===== src/rtl/audio_sample_sequencer.sv =====
// audio_sample_sequencer
//   Moves stereo samples from the codec ADC side through an external
//   processing stage and queues the results in a small FIFO that drains
//   into the codec DAC side.
//   Optional feature macro: SEQ_BYPASS_EN (adds the 'bypass' input that lets
//   a captured sample skip the processing stage).
//   dbg_state exposes the sequencing FSM state (IDLE=0, ISSUE=1,
//   WAIT_RES=2, PUSH=3) for observation.

module audio_sample_sequencer #(
    parameter int DW           = 24,
    parameter int FIFO_DEPTH   = 4,
    parameter int PROC_TIMEOUT = 255
) (
    input  logic          CLOCK_50,
    input  logic          reset,
    // codec ADC side
    input  logic          read_ready,
    output logic          read,
    input  logic [DW-1:0] readdata_left,
    input  logic [DW-1:0] readdata_right,
    // codec DAC side
    input  logic          write_ready,
    output logic          write,
    output logic [DW-1:0] writedata_left,
    output logic [DW-1:0] writedata_right,
    // processing stage
    output logic          proc_valid,
    input  logic          proc_ready,
    output logic [DW-1:0] proc_left,
    output logic [DW-1:0] proc_right,
    input  logic          res_valid,
    input  logic [DW-1:0] res_left,
    input  logic [DW-1:0] res_right,
    // sticky status
    output logic          timeout_err,
    output logic          underrun,
`ifdef SEQ_BYPASS_EN
    input  logic          bypass,
`endif
    output logic [1:0]    dbg_state
);

    // Handshake to the processing stage: a sample is transferred on a cycle
    // where proc_valid && proc_ready are both high; once proc_valid rises it
    // stays high with proc_left/proc_right unchanged until that transfer.
    // The result side has no back-pressure: res_valid is a single-cycle
    // strobe and is only consumed while waiting for a result.

    localparam int AW = (FIFO_DEPTH > 1) ? $clog2(FIFO_DEPTH) : 1;
    localparam int CW = AW + 1;
    localparam int TW = $clog2(PROC_TIMEOUT + 1);

    localparam logic [CW-1:0] DEPTH_C   = CW'(FIFO_DEPTH);
    localparam logic [TW-1:0] TO_LAST_C = TW'(PROC_TIMEOUT - 1);

    typedef enum logic [1:0] {
        S_IDLE     = 2'd0,
        S_ISSUE    = 2'd1,
        S_WAIT_RES = 2'd2,
        S_PUSH     = 2'd3
    } state_t;

    // FSM registers
    state_t        state_q;
    logic          read_q;
    logic          proc_valid_q;
    logic [DW-1:0] proc_left_q;
    logic [DW-1:0] proc_right_q;
    logic [DW-1:0] res_left_q;
    logic [DW-1:0] res_right_q;
    logic [TW-1:0] tmo_cnt_q;
    logic          timeout_err_q;

    // FIFO registers
    logic [2*DW-1:0] mem_q [FIFO_DEPTH];
    logic [AW-1:0]   wr_ptr_q;
    logic [AW-1:0]   rd_ptr_q;
    logic [CW-1:0]   count_q;

    // DAC side registers
    logic          write_q;
    logic [DW-1:0] writedata_left_q;
    logic [DW-1:0] writedata_right_q;
    logic          underrun_q;

    logic fifo_empty;
    logic fifo_has_space;
    logic push;
    logic pop;

    assign fifo_empty     = (count_q == '0);
    assign fifo_has_space = (count_q < DEPTH_C);
    // The FSM only enters PUSH after checking for space in IDLE, and nothing
    // else pushes, so the push never overflows.
    assign push = (state_q == S_PUSH);
    // write_q gating keeps the DAC strobe from firing on back-to-back cycles.
    assign pop  = write_ready && !fifo_empty && !write_q;

    // Sequencing FSM: capture from ADC, hand to the stage, collect result.
    always_ff @(posedge CLOCK_50) begin
        if (reset) begin
            state_q       <= S_IDLE;
            read_q        <= 1'b0;
            proc_valid_q  <= 1'b0;
            proc_left_q   <= '0;
            proc_right_q  <= '0;
            res_left_q    <= '0;
            res_right_q   <= '0;
            tmo_cnt_q     <= '0;
            timeout_err_q <= 1'b0;
        end else begin
            read_q <= 1'b0;
            case (state_q)
                S_IDLE: begin
                    if (read_ready && fifo_has_space) begin
                        read_q <= 1'b1;
`ifdef SEQ_BYPASS_EN
                        if (bypass) begin
                            res_left_q  <= readdata_left;
                            res_right_q <= readdata_right;
                            state_q     <= S_PUSH;
                        end else begin
                            proc_left_q  <= readdata_left;
                            proc_right_q <= readdata_right;
                            proc_valid_q <= 1'b1;
                            state_q      <= S_ISSUE;
                        end
`else
                        proc_left_q  <= readdata_left;
                        proc_right_q <= readdata_right;
                        proc_valid_q <= 1'b1;
                        state_q      <= S_ISSUE;
`endif
                    end
                end
                S_ISSUE: begin
                    if (proc_valid_q && proc_ready) begin
                        proc_valid_q <= 1'b0;
                        tmo_cnt_q    <= '0;
                        state_q      <= S_WAIT_RES;
                    end
                end
                S_WAIT_RES: begin
                    if (res_valid) begin
                        res_left_q  <= res_left;
                        res_right_q <= res_right;
                        state_q     <= S_PUSH;
                    end else if (tmo_cnt_q == TO_LAST_C) begin
                        // Stage never answered: queue silence so the DAC
                        // stream keeps its cadence.
                        res_left_q    <= '0;
                        res_right_q   <= '0;
                        timeout_err_q <= 1'b1;
                        state_q       <= S_PUSH;
                    end else begin
                        tmo_cnt_q <= tmo_cnt_q + 1'b1;
                    end
                end
                S_PUSH: begin
                    state_q <= S_IDLE;
                end
                default: begin
                    state_q <= S_IDLE;
                end
            endcase
        end
    end

    // FIFO storage; contents need no reset since count gates every read.
    always_ff @(posedge CLOCK_50) begin
        if (push) begin
            mem_q[wr_ptr_q] <= {res_left_q, res_right_q};
        end
    end

    // FIFO pointers and occupancy; simultaneous push and pop leave count alone.
    always_ff @(posedge CLOCK_50) begin
        if (reset) begin
            wr_ptr_q <= '0;
            rd_ptr_q <= '0;
            count_q  <= '0;
        end else begin
            if (push) begin
                wr_ptr_q <= wr_ptr_q + 1'b1;
            end
            if (pop) begin
                rd_ptr_q <= rd_ptr_q + 1'b1;
            end
            case ({push, pop})
                2'b10:   count_q <= count_q + 1'b1;
                2'b01:   count_q <= count_q - 1'b1;
                default: count_q <= count_q;
            endcase
        end
    end

    // DAC side: pop the head into registered write data, flag underruns.
    always_ff @(posedge CLOCK_50) begin
        if (reset) begin
            write_q           <= 1'b0;
            writedata_left_q  <= '0;
            writedata_right_q <= '0;
            underrun_q        <= 1'b0;
        end else begin
            write_q <= pop;
            if (pop) begin
                {writedata_left_q, writedata_right_q} <= mem_q[rd_ptr_q];
            end
            if (write_ready && fifo_empty) begin
                underrun_q <= 1'b1;
            end
        end
    end

    assign read            = read_q;
    assign proc_valid      = proc_valid_q;
    assign proc_left       = proc_left_q;
    assign proc_right      = proc_right_q;
    assign timeout_err     = timeout_err_q;
    assign write           = write_q;
    assign writedata_left  = writedata_left_q;
    assign writedata_right = writedata_right_q;
    assign underrun        = underrun_q;
    assign dbg_state       = state_q;

endmodule

===== config.mk =====
export PLATFORM = ihp-sg13g2
export DESIGN_NAME = audio_sample_sequencer
export DESIGN_NICKNAME = d
export VERILOG_FILES = /design/src/rtl/audio_sample_sequencer.sv
export SDC_FILE = /design/constraint.sdc
export NUM_CORES = 1
export LEC_CHECK = 0
export BUFFER_PORTS_ARGS = -buffer_cell sg13g2_buf_2
export CORE_UTILIZATION = 55
export DETAILED_ROUTE_END_ITERATION = 8
export PLACE_DENSITY = 0.83
export SLEW_MARGIN = 20
export SYNTH_ARGS = -nofsm -noshare
export SYNTH_HDL_FRONTEND = slang
export SYNTH_SLANG_ARGS = --single-unit

===== constraint.sdc =====
create_clock -name CLOCK_50 -period 1.45 [get_ports CLOCK_50]
set_clock_uncertainty 0.05 [all_clocks]
set_input_delay 0.145 -clock CLOCK_50 [delete_from_list [all_inputs] [get_ports CLOCK_50]]
set_output_delay 0.145 -clock CLOCK_50 [all_outputs]
set_load 0.05 [all_outputs]

; ---- Word-level counts from Yosys, hierarchy flattened
; Memory sizes are Yosys's and may differ from the RTL's. A register that Yosys moved wholly into a read port is not among the register bits.
; Cells that the tools add are included.
; W data, S select, Z words.
[op_classes]
add_sub_neg = 5
order_cmp = 1
n_eq_ne = 11
n_mux = 19
bitwise_logic = 2
n_reduce_logical = 20
[ops]
columns = cell, n
row1 = $mux W24, 3
row2 = $mux W8, 3
row3 = $pmux W8 S2, 1
row4 = $reduce_and A3 Y1, 3
row5 = $add A8 B1 Y8 const B, 1
row6 = $eq A8 B8 Y1 const B, 1
row7 = $mux W2, 4
row8 = $ne A2 B2 Y1 const B, 4
row9 = $pmux W2 S4, 1
row10 = $reduce_bool A2 Y1, 4
row11 = $eq A2 B2 Y1 const B, 3
row12 = $pmux W3 S2, 1
row13 = $logic_and A1 B1 Y1, 5
row14 = $mux W1, 5
row15 = $add A2 B1 Y2 const B, 2
row16 = $eq A2 B1 Y1 const B, 2
row17 = $reduce_and A2 Y1, 2
row18 = $reduce_and A4 Y1, 1
row19 = $add A3 B1 Y3 const B, 1
row20 = $logic_not A3 Y1, 1
row21 = $lt A3 B3 Y1 const B, 1
row22 = $ne A3 B3 Y1 const B, 1
row23 = $sub A3 B1 Y3 const B, 1
row24 = $logic_not A1 Y1, 2
row25 = 4 further kinds, 5
[totals]
register_bits = 118
ramBits = 192
input_bits = 102
output_inout_bits = 103
word_cells = 73
memories = 1
[mem_list]
columns = name, words, word_bits, read_ports, rd_ports_with_merged_regs, write_ports, line
row1 = mem_q, 4, 48, 1, 1, 1, 76  ; logic [2*DW-1:0] mem_q [FIFO_DEPTH];

; ---- Longest topological paths before layout
; Gate-level depths: netlist of the first run.
[depth]
depth_word = 6
ltp_mapped = 8
mapped_depth_nobuf = 4

; ---- Worst setup path before layout of the first run
; OpenSTA, ideal clock, no wires.
[synth_path]
kind = flip-flop to flip-flop
startpoint = register state_q[0], in the netlist dbg_state[0]
endpoint = memory mem_q[0][27] (netlist name)
setup_time_ns = 0.122
arrival_time_ns = 1.077
required_ns = 1.278
slack_ns = 0.201
stages_incl_launch_ff = 8
path_buffers = 4
synth_period_minus_slack_ns = 1.249
cell_sequence = dfrbpq_1 > buf_8 > nand2_1 > buf_4 > nor3_2 > buf_8 > buf_8 > mux2_1
[synth_via]
elab_chain_cells = 3
[synth_rtl]
columns = element, line
row1 = start: declaration, 65  ; state_t state_q;
row2 = start signal: assignment, 103  ; state_q <= S_IDLE;
row3 = start signal: assignment, 133  ; state_q <= S_ISSUE;
row4 = start signal: assignment, 141  ; state_q <= S_WAIT_RES;
row5 = $eq A2 B2 Y1, 96  ; assign push = (state_q == S_PUSH);
row6 = $mux W1, 172  ; if (push) begin
row7 = $mux W1 (not written as such), 173  ; mem_q[wr_ptr_q] <= {res_left_q, res_right_q};
row8 = end: declaration, 76
; Every way passes these cells.

; ---- Worst setup path in the final report of the first run
[layout_path]
startpoint = register count_q[2]
endpoint = register proc_right_q[3], in the netlist proc_right[3]
[layout_via]
elab_chain_cells = 3
[layout_rtl]
columns = element, line
row1 = start: declaration, 79  ; logic [CW-1:0] count_q;
row2 = start signal: assignment, 191  ; 2'b10: count_q <= count_q + 1'b1;
row3 = start signal: assignment, 192  ; 2'b01: count_q <= count_q - 1'b1;
row4 = start signal: assignment, 193  ; default: count_q <= count_q;
row5 = $lt A3 B3 Y1, 93  ; assign fifo_has_space = (count_q < DEPTH_C);
row6 = $logic_and A1 B1 Y1, 116  ; if (read_ready && fifo_has_space) begin
row7 = $reduce_and A2 Y1 (no source line), -
row8 = end signal: assignment, 131  ; proc_right_q <= readdata_right;
row9 = end: declaration, 69  ; logic [DW-1:0] proc_right_q;
; Every way passes these cells.
; A chain may end at the register's enable or synchronous reset.

==> impl_metrics.py, run 1 <==
metrics = {
    "floorplan": {
        "fp.dieW_um": 263,
        "tapCellCount": 0,
        "initial_core_util_pct": 56.3,
        "ios": 205,
        "rows": 59,
        "core_mm2": 0.0507,
        "dieArea_mm2": 0.0691,
        "dieHeight_um": 263,
    },
    "drt": {
        "wl_metal4_mm": 1.92,
        "via_per_inst": 5.64,
        "vias": 11587,
        "dr.pass1.iters": 5,
        "first_iter_violations": 645,
        "ant_nets": 0,
        "wl_mm": 58.1,
        "routedWlPerCell_um": 28.3,
        "drc": 0,
        "wl_metal2_mm": 31.9,
        "route.metal3.wl_mm": 24.3,
    },
    "min_path": {
        "min_path_cells": 4,
        "hold_path.class": "input pin to register",
        "min_from": "res_valid",
        "min_to": "tmo_cnt_q[5]",
    },
    "sta": {
        "slew_headroom_pct": 88.6,
        "fin_crit_sh_pct": 92.5,
        "tightestPinTransition_ns": 0.285,
        "drv_fanout": 0,
        "slew_violations": 0,
        "rsz0062_at_grt": "false",
        "holdWs_ns": 0.0672,
        "timing.fmax_mhz": 746,
        "finalSetupViolations": 0,
        "period_minus_slack_ns": 1.34,
        "tns_ns": 0,
        "timing.final.ws_setup_ns": 0.109,
        "hold_violations": 0,
    },
    "finish": {
        "final_util_pct": 72.8,
        "nets": 2154,
        "design_area_mm2": 0.0369,
        "syn_to_final_growth_pct": 29.3,
        "fillCellCount": 2032,
        "mostFrequentLayoutCells": "dfrbpq_1 (358), tiehi (358), nand2_1 (297)",
        "n_antenna_cell": 0,
        "layout-drive-gt1-share_pct": 15.9,
    },
    "global_route": {
        "grt_remaining_overflow": 0,
        "antenna_found_initial": 0,
        "grt_pass1_wl_mm": 88.7,
        "grt_pass1_vias": 12037,
        "grt_max_degree": 9,
        "grtUsageTotal_pct": 10.9,
    },
    "worst_setup_path": {
        "cp.required_ns": 1.58,
        "critPathSlowestCell": "dfrbpq_1",
        "max_stage_delay_ns": 0.24,
        "startpoint_type": "register",
        "r2r_slack_ns": 0.11,
        "cp_max_fo": 8,
        "path_cells": "nand2b_1 -> or3_2 -> buf_1 -> buf_1 -> nand2_1 -> a21oi_1",
        "crit_top_cell": "buf_1",
        "r2r_cells": 6,
        "reg2reg_to": "proc_right[3]",
        "reg2reg_from": "count_q[2]",
        "crit_type": "register to register",
        "startpoint": "count_q[2]",
        "arrival_ns": 1.47,
        "critPathCaptureType": "register",
    },
    "synthesis": {
        "ys_top_cells_by_area": "dfrbpq_1 (61%), mux2_1 (9.2%), nand2_1 (7.5%)",
        "ys_seq_elements": 358,
        "netlist_area_mm2": 0.0286,
        "ys_warn_count": 1,
        "synth_area_leader_cell": "dfrbpq_1",
        "synthMuxAreaShare_pct": 15.6,
        "yosys.area_share.simple_pct": 9.58,
        "seq_area_frac_synth_pct": 61.4,
        "synth_compound_area_share_pct": 6.68,
        "syn_inst": 1277,
        "synth_xor_xnor_area_share_pct": 0.559,
        "syn_avg_cell_area_um2": 22.4,
        "synth_top_area_share_pct": 61.4,
        "synth_comb_area_leader": "multiplexers",
        "yosysUniqueCellTypes": 34,
    },
    "clocking": {
        "htree_levels": 3,
        "cts_sinks": 358,
        "clk_pin_slew_ns": 0.03,
        "clk_latency_ns": 0.32,
        "cts_tree": "built",
        "clockBufferDepth": 3,
        "cts_buffers": 54,
        "cts_root_buf": "buf_8",
    },
    "placement": {
        "dpl_cell_area_mm2": 0.0329,
        "dp_hpwl_mm": 40.6,
        "place_ws_ns": 0.0632,
        "place_congestion": 0.504,
        "numPortBuffers": 204,
    },
    "job": {
        "cap_violations": 0,
    },
    "run_status": {
        "status": "completed",
    },
    "power_and_ir_drop": {
        "vdd_ir_drop_max_uv": 22700,
        "power_density_mw_per_mm2": 619,
        "p_leak_nw": 1140,
    },
}
## through the flow
stage	instances	total power, mW
after global routing	2054	23.3
after global placement	1895	14.7
after floorplan	1634	14.4
after CTS	2051	22.8
final	2054	22.9
after detailed placement	1895	14.7
## flip-flops by register name (all words and copies together) (netlist names), 2 cells and up
| signal | flops |
|---|---|
| proc_left | 24 |
| dbg_state | 2 |
| writedata_left | 24 |
| wr_ptr_q | 2 |
| proc_right | 24 |
| tmo_cnt_q | 8 |
| writedata_right | 24 |
| count_q | 3 |
| res_left_q | 24 |
| rd_ptr_q | 2 |
| res_right_q | 24 |
| mem_q | 192 |
## power breakdown
| group | switching (mW) | internal [mW] | total (mW) |
|---|---|---|---|
| Clock | 2.80 | 5.24 | 8.04 |
| Combinational | 0.673 | 0.469 | 1.14 |
| Sequential | 0.0746 | 13.6 | 13.7 |
| Total | 3.55 | 19.3 | 22.9 |
## cell usage after synthesis (all sizes together)
| library cell | instances |
|---|---|
| xor2 | 1 |
| nand3 | 4 |
| nand2b | 5 |
| nor3 | 10 |
| xnor2 | 10 |
| tiehi | 1 |
| a22oi | 3 |
| a21o | 2 |
| or3 | 2 |
| nor2b | 4 |
| or2 | 3 |
| mux2 | 145 |
| nor2 | 20 |
| and2 | 3 |
| mux4 | 48 |
| o21ai | 100 |
| nand4 | 3 |
| buf | 89 |
| inv | 59 |
| and3 | 1 |
| a21oi | 104 |
| nand2 | 297 |
| nand3b | 3 |
| dfrbpq | 358 |
| nor4 | 2 |
## what timing repair did
item,4_1_cts,5_1_grt
hold buffers,98,0
setup buffers,0,3
endpoints found under the hold margin,100,0
gates resized for setup,0,4
setup endpoints to repair,0,37
## worst max path at each step
stage,to,slack (ns),depth (start not counted)
after floorplan,mem_q[0][27],0.20,7
after global placement,res_left_q[10],0.14,7
after detailed placement,res_left_q[16],0.06,7
after CTS,res_left_q[23],0.06,7
after global routing,res_left_q[23],0.0005,7
final,proc_right[3],0.11,6
## logic make-up after synthesis
group	count (synthesis)
AOI/OAI and AO/OA	209
buffers and inverters	148
xor gates and xnor gates	11
muxes	193
and+or+nand+nor	357
other	1
DFF	358
## cell type report
cell class	count	area [µm²]	share of cell area (%)
Clock inverter	1	7.26	0.0197
Tie cell	358	2600	7.04
Multi-Input combinational cell	770	9270	25.1
Inverter	59	323	0.875
Clock buffer	57	2390	6.47
Sequential cell	358	17500	47.5
Timing Repair Buffer	451	4800	13.0
## critical path: cells and delay by family, from the launching register on
kind / cells / cell delay [ns]
simple gates: 3 / 0.40
buf+inv: 2 / 0.40
flops: 1 / 0.24
compound gates: 1 / 0.11
## metal layers
metal,share of wire (%),vias up,global-route usage [%]
Metal5,0.043,-,0
Metal4,3.3,5,0.424
Metal3,42,304,16.2
Metal2,55,5404,28.2
Metal1,-,5874,-
Note: power is estimated with default switching activity, not from simulation.
==> inputs of run 2 (changes only) <==
--- a/config.mk
+++ b/config.mk
@@ -5,7 +5,7 @@
 export SDC_FILE = /design/constraint.sdc
 export NUM_CORES = 1
 export LEC_CHECK = 0
-export BUFFER_PORTS_ARGS = -buffer_cell sg13g2_buf_2
+export BUFFER_PORTS_ARGS = -buffer_cell sg13g2_buf_1
 export CORE_UTILIZATION = 55
 export DETAILED_ROUTE_END_ITERATION = 8
 export PLACE_DENSITY = 0.83
==> run 2 against run 1 <==
Clock power hardly changed. Setup slack worse by 0.0061 ns. Cell area is 1.2% lower. Critical path depth stayed put. Core utilization is 0.84 points lower. Worst hold slack worse by 0.037 ns. Sequential power hardly changed. Via count is 1.3% lower. Die area stayed put. First-iteration DRC count is 10% lower. Non-clock buffer count is 9 lower. Power is 0.35% lower. Critical endpoint is now writedata_right[13]. Highest routed layer unchanged.
==> impl_metrics.py, run 2 (synthesis results as in run 1) <==
metrics = {
    "floorplan": {
        "dieArea_mm2": 0.0691,
        "fp.dieW_um": 263,
        "ios": 205,
        "dieHeight_um": 263,
        "rows": 59,
        "initial_core_util_pct": 56.3,
        "tapCellCount": 0,
        "core_mm2": 0.0507,
    },
    "run_status": {
        "status": "completed",
    },
    "clocking": {
        "clockBufferDepth": 3,
        "htree_levels": 3,
        "clk_pin_slew_ns": 0.03,
        "cts_sinks": 358,
        "cts_root_buf": "buf_8",
        "cts_tree": "built",
        "cts_buffers": 54,
        "clk_latency_ns": 0.32,
    },
    "drt": {
        "first_iter_violations": 580,
        "ant_nets": 0,
        "drc": 0,
        "routedWlPerCell_um": 27.7,
        "wl_mm": 56.7,
        "vias": 11435,
        "dr.pass1.iters": 4,
        "via_per_inst": 5.59,
    },
    "sta": {
        "slew_violations": 0,
        "timing.final.ws_setup_ns": 0.103,
        "holdWs_ns": 0.0305,
        "finalSetupViolations": 0,
        "hold_violations": 0,
        "slew_headroom_pct": 89.3,
        "period_minus_slack_ns": 1.35,
        "tns_ns": 0,
        "tightestPinTransition_ns": 0.269,
        "drv_fanout": 0,
        "rsz0062_at_grt": "false",
        "fin_crit_sh_pct": 92.9,
        "timing.fmax_mhz": 743,
    },
    "global_route": {
        "grt_remaining_overflow": 0,
        "antenna_found_initial": 0,
        "grt_pass1_wl_mm": 87.9,
        "grt_max_degree": 9,
        "grt_use_metal3_pct": 15.9,
        "grtUsageTotal_pct": 10.7,
        "grt_pass1_vias": 12171,
        "top_usage_layer": "Metal2",
        "grt_use_metal2_pct": 27.5,
        "grtUsagemetal4_pct": 0.642,
    },
    "finish": {
        "nets": 2145,
        "largest_reg_flops": 192,
        "final_util_pct": 71.9,
        "fin_cells": 2045,
        "mostFrequentLayoutCells": "dfrbpq_1 (358), tiehi (358), nand2_1 (297)",
        "layout-drive-gt1-share_pct": 6.45,
        "regMostFlops": "mem_q",
        "fillCellCount": 2028,
        "design_area_mm2": 0.0365,
        "syn_to_final_growth_pct": 27.8,
        "n_antenna_cell": 0,
    },
    "placement": {
        "dpl.cell_count": 1886,
        "place_congestion": 0.495,
        "dpl_cell_area_mm2": 0.0325,
        "numPortBuffers": 204,
        "dp_hpwl_mm": 39.9,
        "place_ws_ns": 0.0530,
    },
    "worst_setup_path": {
        "startpoint_type": "register",
        "crit_type": "register to register",
        "cp.required_ns": 1.56,
        "critPathCaptureType": "register",
        "cp_max_fo": 8,
        "arrival_ns": 1.46,
    },
    "power_and_ir_drop": {
        "power_density_mw_per_mm2": 624,
        "power_mw": 22.8,
        "p_leak_nw": 1160,
        "vdd_ir_drop_max_uv": 8150,
    },
    "job": {
        "cap_violations": 0,
    },
    "min_path": {
        "hold_path.class": "input pin to register",
    },
}
run 2: cell types whose count changed in the layout (fill, tap and decap cells not counted), sizes merged:
cell / before / now
dlygate4sd3: 98 / 96
buf: 410 / 403
run 2: per-layer routing:
layer / vias to the layer above / wire, µm
Metal2: 5268 / 30800
Metal4: 2 / 2310
Metal3: 302 / 23600
Metal5: - / 15
Metal1: 5863 / -
run 2: layout make-up:
cell class / count / area (µm²) / area share (%)
clock buffers: 57 / 2390 / 6.55
tie cells: 358 / 2600 / 7.12
repair buffers: 442 / 4370 / 12.0
multi-input cells: 770 / 9270 / 25.4
clock inverters: 1 / 7.26 / 0.0199
inverters: 59 / 323 / 0.885
flip-flops and latches: 358 / 17500 / 48.1
run 2: worst paths after layout:
check | from | to | slack, ns | cells after the start
setup / recovery | count_q[2] | writedata_right[13] | 0.10 | 6
hold / removal | write_ready | underrun | 0.03 | 3
setup reg to reg | count_q[2] | writedata_right[13] | 0.10 | 6
hold reg to reg | mem_q[3][25] | mem_q[3][25] | 0.23 | 2
run 2: repair_timing:
action | CTS | global route
endpoints found under the setup margin | 0 | 33
resized for setup | 0 | 5
setup buffers | 0 | 5
hold buffers | 96 | 0
endpoints found under the hold margin | 96 | 0
run 2: worst max-delay path, stage by stage (launching register included):
cell,delay (ns)
dfrbpq_1,0.21
nor3_1,0.20
nand2b_1,0.16
buf_2,0.16
buf_2,0.16
nand2_1,0.08
a21oi_1,0.16
run 2: where the power goes:
| group | switching (mW) | internal (mW) |
|---|---|---|
| registers | 0.0676 | 13.6 |
| clock network | 2.80 | 5.24 |
| logic | 0.654 | 0.412 |
==> inputs of run 3 (changes only) <==
--- a/config.mk
+++ b/config.mk
@@ -7,6 +7,7 @@
 export LEC_CHECK = 0
 export BUFFER_PORTS_ARGS = -buffer_cell sg13g2_buf_1
 export CORE_UTILIZATION = 55
+export CTS_BUF_LIST = sg13g2_buf_8
 export DETAILED_ROUTE_END_ITERATION = 8
 export PLACE_DENSITY = 0.83
 export SLEW_MARGIN = 20
==> run 3 against run 2 <==
Critical path depth is 1 higher. Fmax is 3.1% lower. Via count is 0.38% lower. Critical path type unchanged. Combinational power hardly changed. Clock power is 34% lower. First-iteration DRC count is 3.3% higher. Sequential power hardly changed. Power is 12% lower. Flip-flop and latch count stayed put.
==> impl_metrics.py, run 3 (synthesis results as in run 1) <==
metrics = {
    "run_status": {
        "status": "completed",
    },
    "drt": {
        "first_iter_violations": 599,
        "wl_mm": 55.9,
        "wl_metal2_mm": 30.4,
        "via_per_inst": 5.57,
        "drc": 0,
        "dr.pass1.iters": 4,
        "ant_nets": 0,
        "route.metal3.wl_mm": 23.5,
        "wl_metal4_mm": 1.99,
        "routedWlPerCell_um": 27.3,
        "vias": 11391,
    },
    "sta": {
        "finalSetupViolations": 0,
        "period_minus_slack_ns": 1.39,
        "holdWs_ns": 0.0477,
        "tns_ns": 0,
        "timing.fmax_mhz": 720,
        "fin_crit_sh_pct": 95.8,
        "hold_violations": 0,
        "slew_headroom_pct": 89.0,
        "tightestPinTransition_ns": 0.277,
        "timing.final.ws_setup_ns": 0.0606,
        "drv_fanout": 0,
        "slew_violations": 0,
    },
    "worst_setup_path": {
        "crit_type": "register to register",
        "startpoint_type": "register",
        "arrival_ns": 1.48,
        "cp_max_fo": 8,
        "cp.required_ns": 1.54,
        "critPathCaptureType": "register",
        "r2r_slack_ns": 0.06,
        "reg2reg_from": "tmo_cnt_q[4]",
        "reg2reg_to": "res_right_q[9]",
        "r2r_cells": 7,
    },
    "finish": {
        "nets": 2145,
        "layout-drive-gt1-share_pct": 6.40,
        "mostFrequentLayoutCells": "dfrbpq_1 (358), tiehi (358), nand2_1 (297)",
        "largest_reg_flops": 192,
        "regMostFlops": "mem_q",
        "n_antenna_cell": 0,
        "syn_to_final_growth_pct": 24.2,
        "final_util_pct": 69.9,
    },
    "job": {
        "cap_violations": 0,
    },
    "clocking": {
        "htree_levels": 3,
        "cts_sinks": 358,
        "clk_latency_ns": 0.30,
        "clk_pin_slew_ns": 0.04,
        "cts_tree": "built",
        "cts_buffers": 54,
        "cts_root_buf": "buf_8",
        "clockBufferDepth": 3,
    },
    "power_and_ir_drop": {
        "p_switching_mw": 3.12,
        "p_seq_share_pct": 68.2,
        "vdd_ir_drop_max_uv": 7080,
        "clkPwrFrac_pct": 26.5,
        "power_frac_comb_pct": 5.3,
        "power_mw": 20.0,
        "p_sw_share_pct": 15.6,
        "p_leak_nw": 1180,
        "internal_power_mw": 16.9,
        "power_density_mw_per_mm2": 564,
    },
    "min_path": {
        "hold_path.class": "input pin to register",
        "min_from": "res_right[22]",
        "min_path_cells": 3,
        "min_to": "res_right_q[22]",
    },
    "floorplan": {
        "fp.dieW_um": 263,
        "initial_core_util_pct": 56.3,
        "rows": 59,
        "ios": 205,
        "dieHeight_um": 263,
        "dieArea_mm2": 0.0691,
        "core_mm2": 0.0507,
        "tapCellCount": 0,
    },
    "global_route": {
        "antenna_found_initial": 0,
        "grt_pass1_wl_mm": 86.8,
        "grt_pass1_vias": 12078,
        "grt_remaining_overflow": 0,
        "grt_max_degree": 9,
        "grtUsageTotal_pct": 10.6,
    },
    "placement": {
        "numPortBuffers": 204,
        "place_ws_ns": 0.0530,
        "dp_hpwl_mm": 39.9,
        "place_congestion": 0.495,
    },
}
[run 3: cell count changes in the layout (fill, tap and decap cells not counted)]
cell    before  now
buf_4        9   10
buf_8       18   66
buf_16      48    0
inv_1       58   60
buf_2       46   45
inv_2        2    1
[run 3: worst max-delay path by stage]
| stage | startpoint | endpoint | slack, ns | cells past startpoint |
|---|---|---|---|---|
| floorplan | dbg_state[0] | mem_q[0][27] | 0.20 | 7 |
| global placement | res_valid | res_right_q[3] | 0.11 | 7 |
| detailed placement | tmo_cnt_q[4] | res_left_q[15] | 0.05 | 6 |
| CTS | tmo_cnt_q[4] | res_left_q[15] | 0.03 | 6 |
| global route | tmo_cnt_q[4] | res_right_q[9] | -0.01 | 7 |
| finish | tmo_cnt_q[4] | res_right_q[9] | 0.06 | 7 |
[run 3: critical path, cell delays in order (launching register included)]
cell and delay (ns):
dfrbpq_1 0.22, nand3_1 0.17, or3_1 0.20, a22oi_1 0.10
buf_2 0.12, buf_8 0.10, buf_4 0.13, o21ai_1 0.15
[run 3: area by class of cell]
class | instances | area, µm²
flip-flops and latches | 358 | 17500
fillers | 2158 | 15300
multi-input cells | 770 | 9270
repair buffers | 442 | 4380
tie cells | 358 | 2600
clock buffers | 57 | 1340
inverters | 59 | 323
clock inverters | 2 | 10.9
[run 3: power groups by stage]
stage | Clock (mW) | Combinational [mW] | Sequential [mW]
after CTS | 5.33 | 1.00 | 13.6
after floorplan | 0 | 0.479 | 13.9
final | 5.30 | 1.06 | 13.6
after global placement | 0 | 0.827 | 13.8
after detailed placement | 0 | 0.843 | 13.8
after global routing | 5.69 | 1.15 | 13.6
[run 3: layer usage]
metal / part of all wire, % / up-vias / GRT usage, %
Metal1: - / 5853 / -
Metal4: 3.6 / 0 / 0.343
Metal2: 54 / 5231 / 27.4
Metal5: 0 / - / 0
Metal3: 42 / 307 / 15.8
[run 3: repair_timing]
item | CTS | global route
hold endpoints to repair | 96 | 0
setup buffers | 0 | 5
resized for setup | 0 | 6
endpoints found under the setup margin | 0 | 47
hold buffers | 96 | 0
[run 3: through the flow]
stage,cell area (µm²),instances
2_1_floorplan,31200,1634
3_3_place_gp,32500,1886
3_5_place_dp,32500,1886
4_1_cts,35400,2041
5_1_grt,35500,2046
6_report,35500,2046
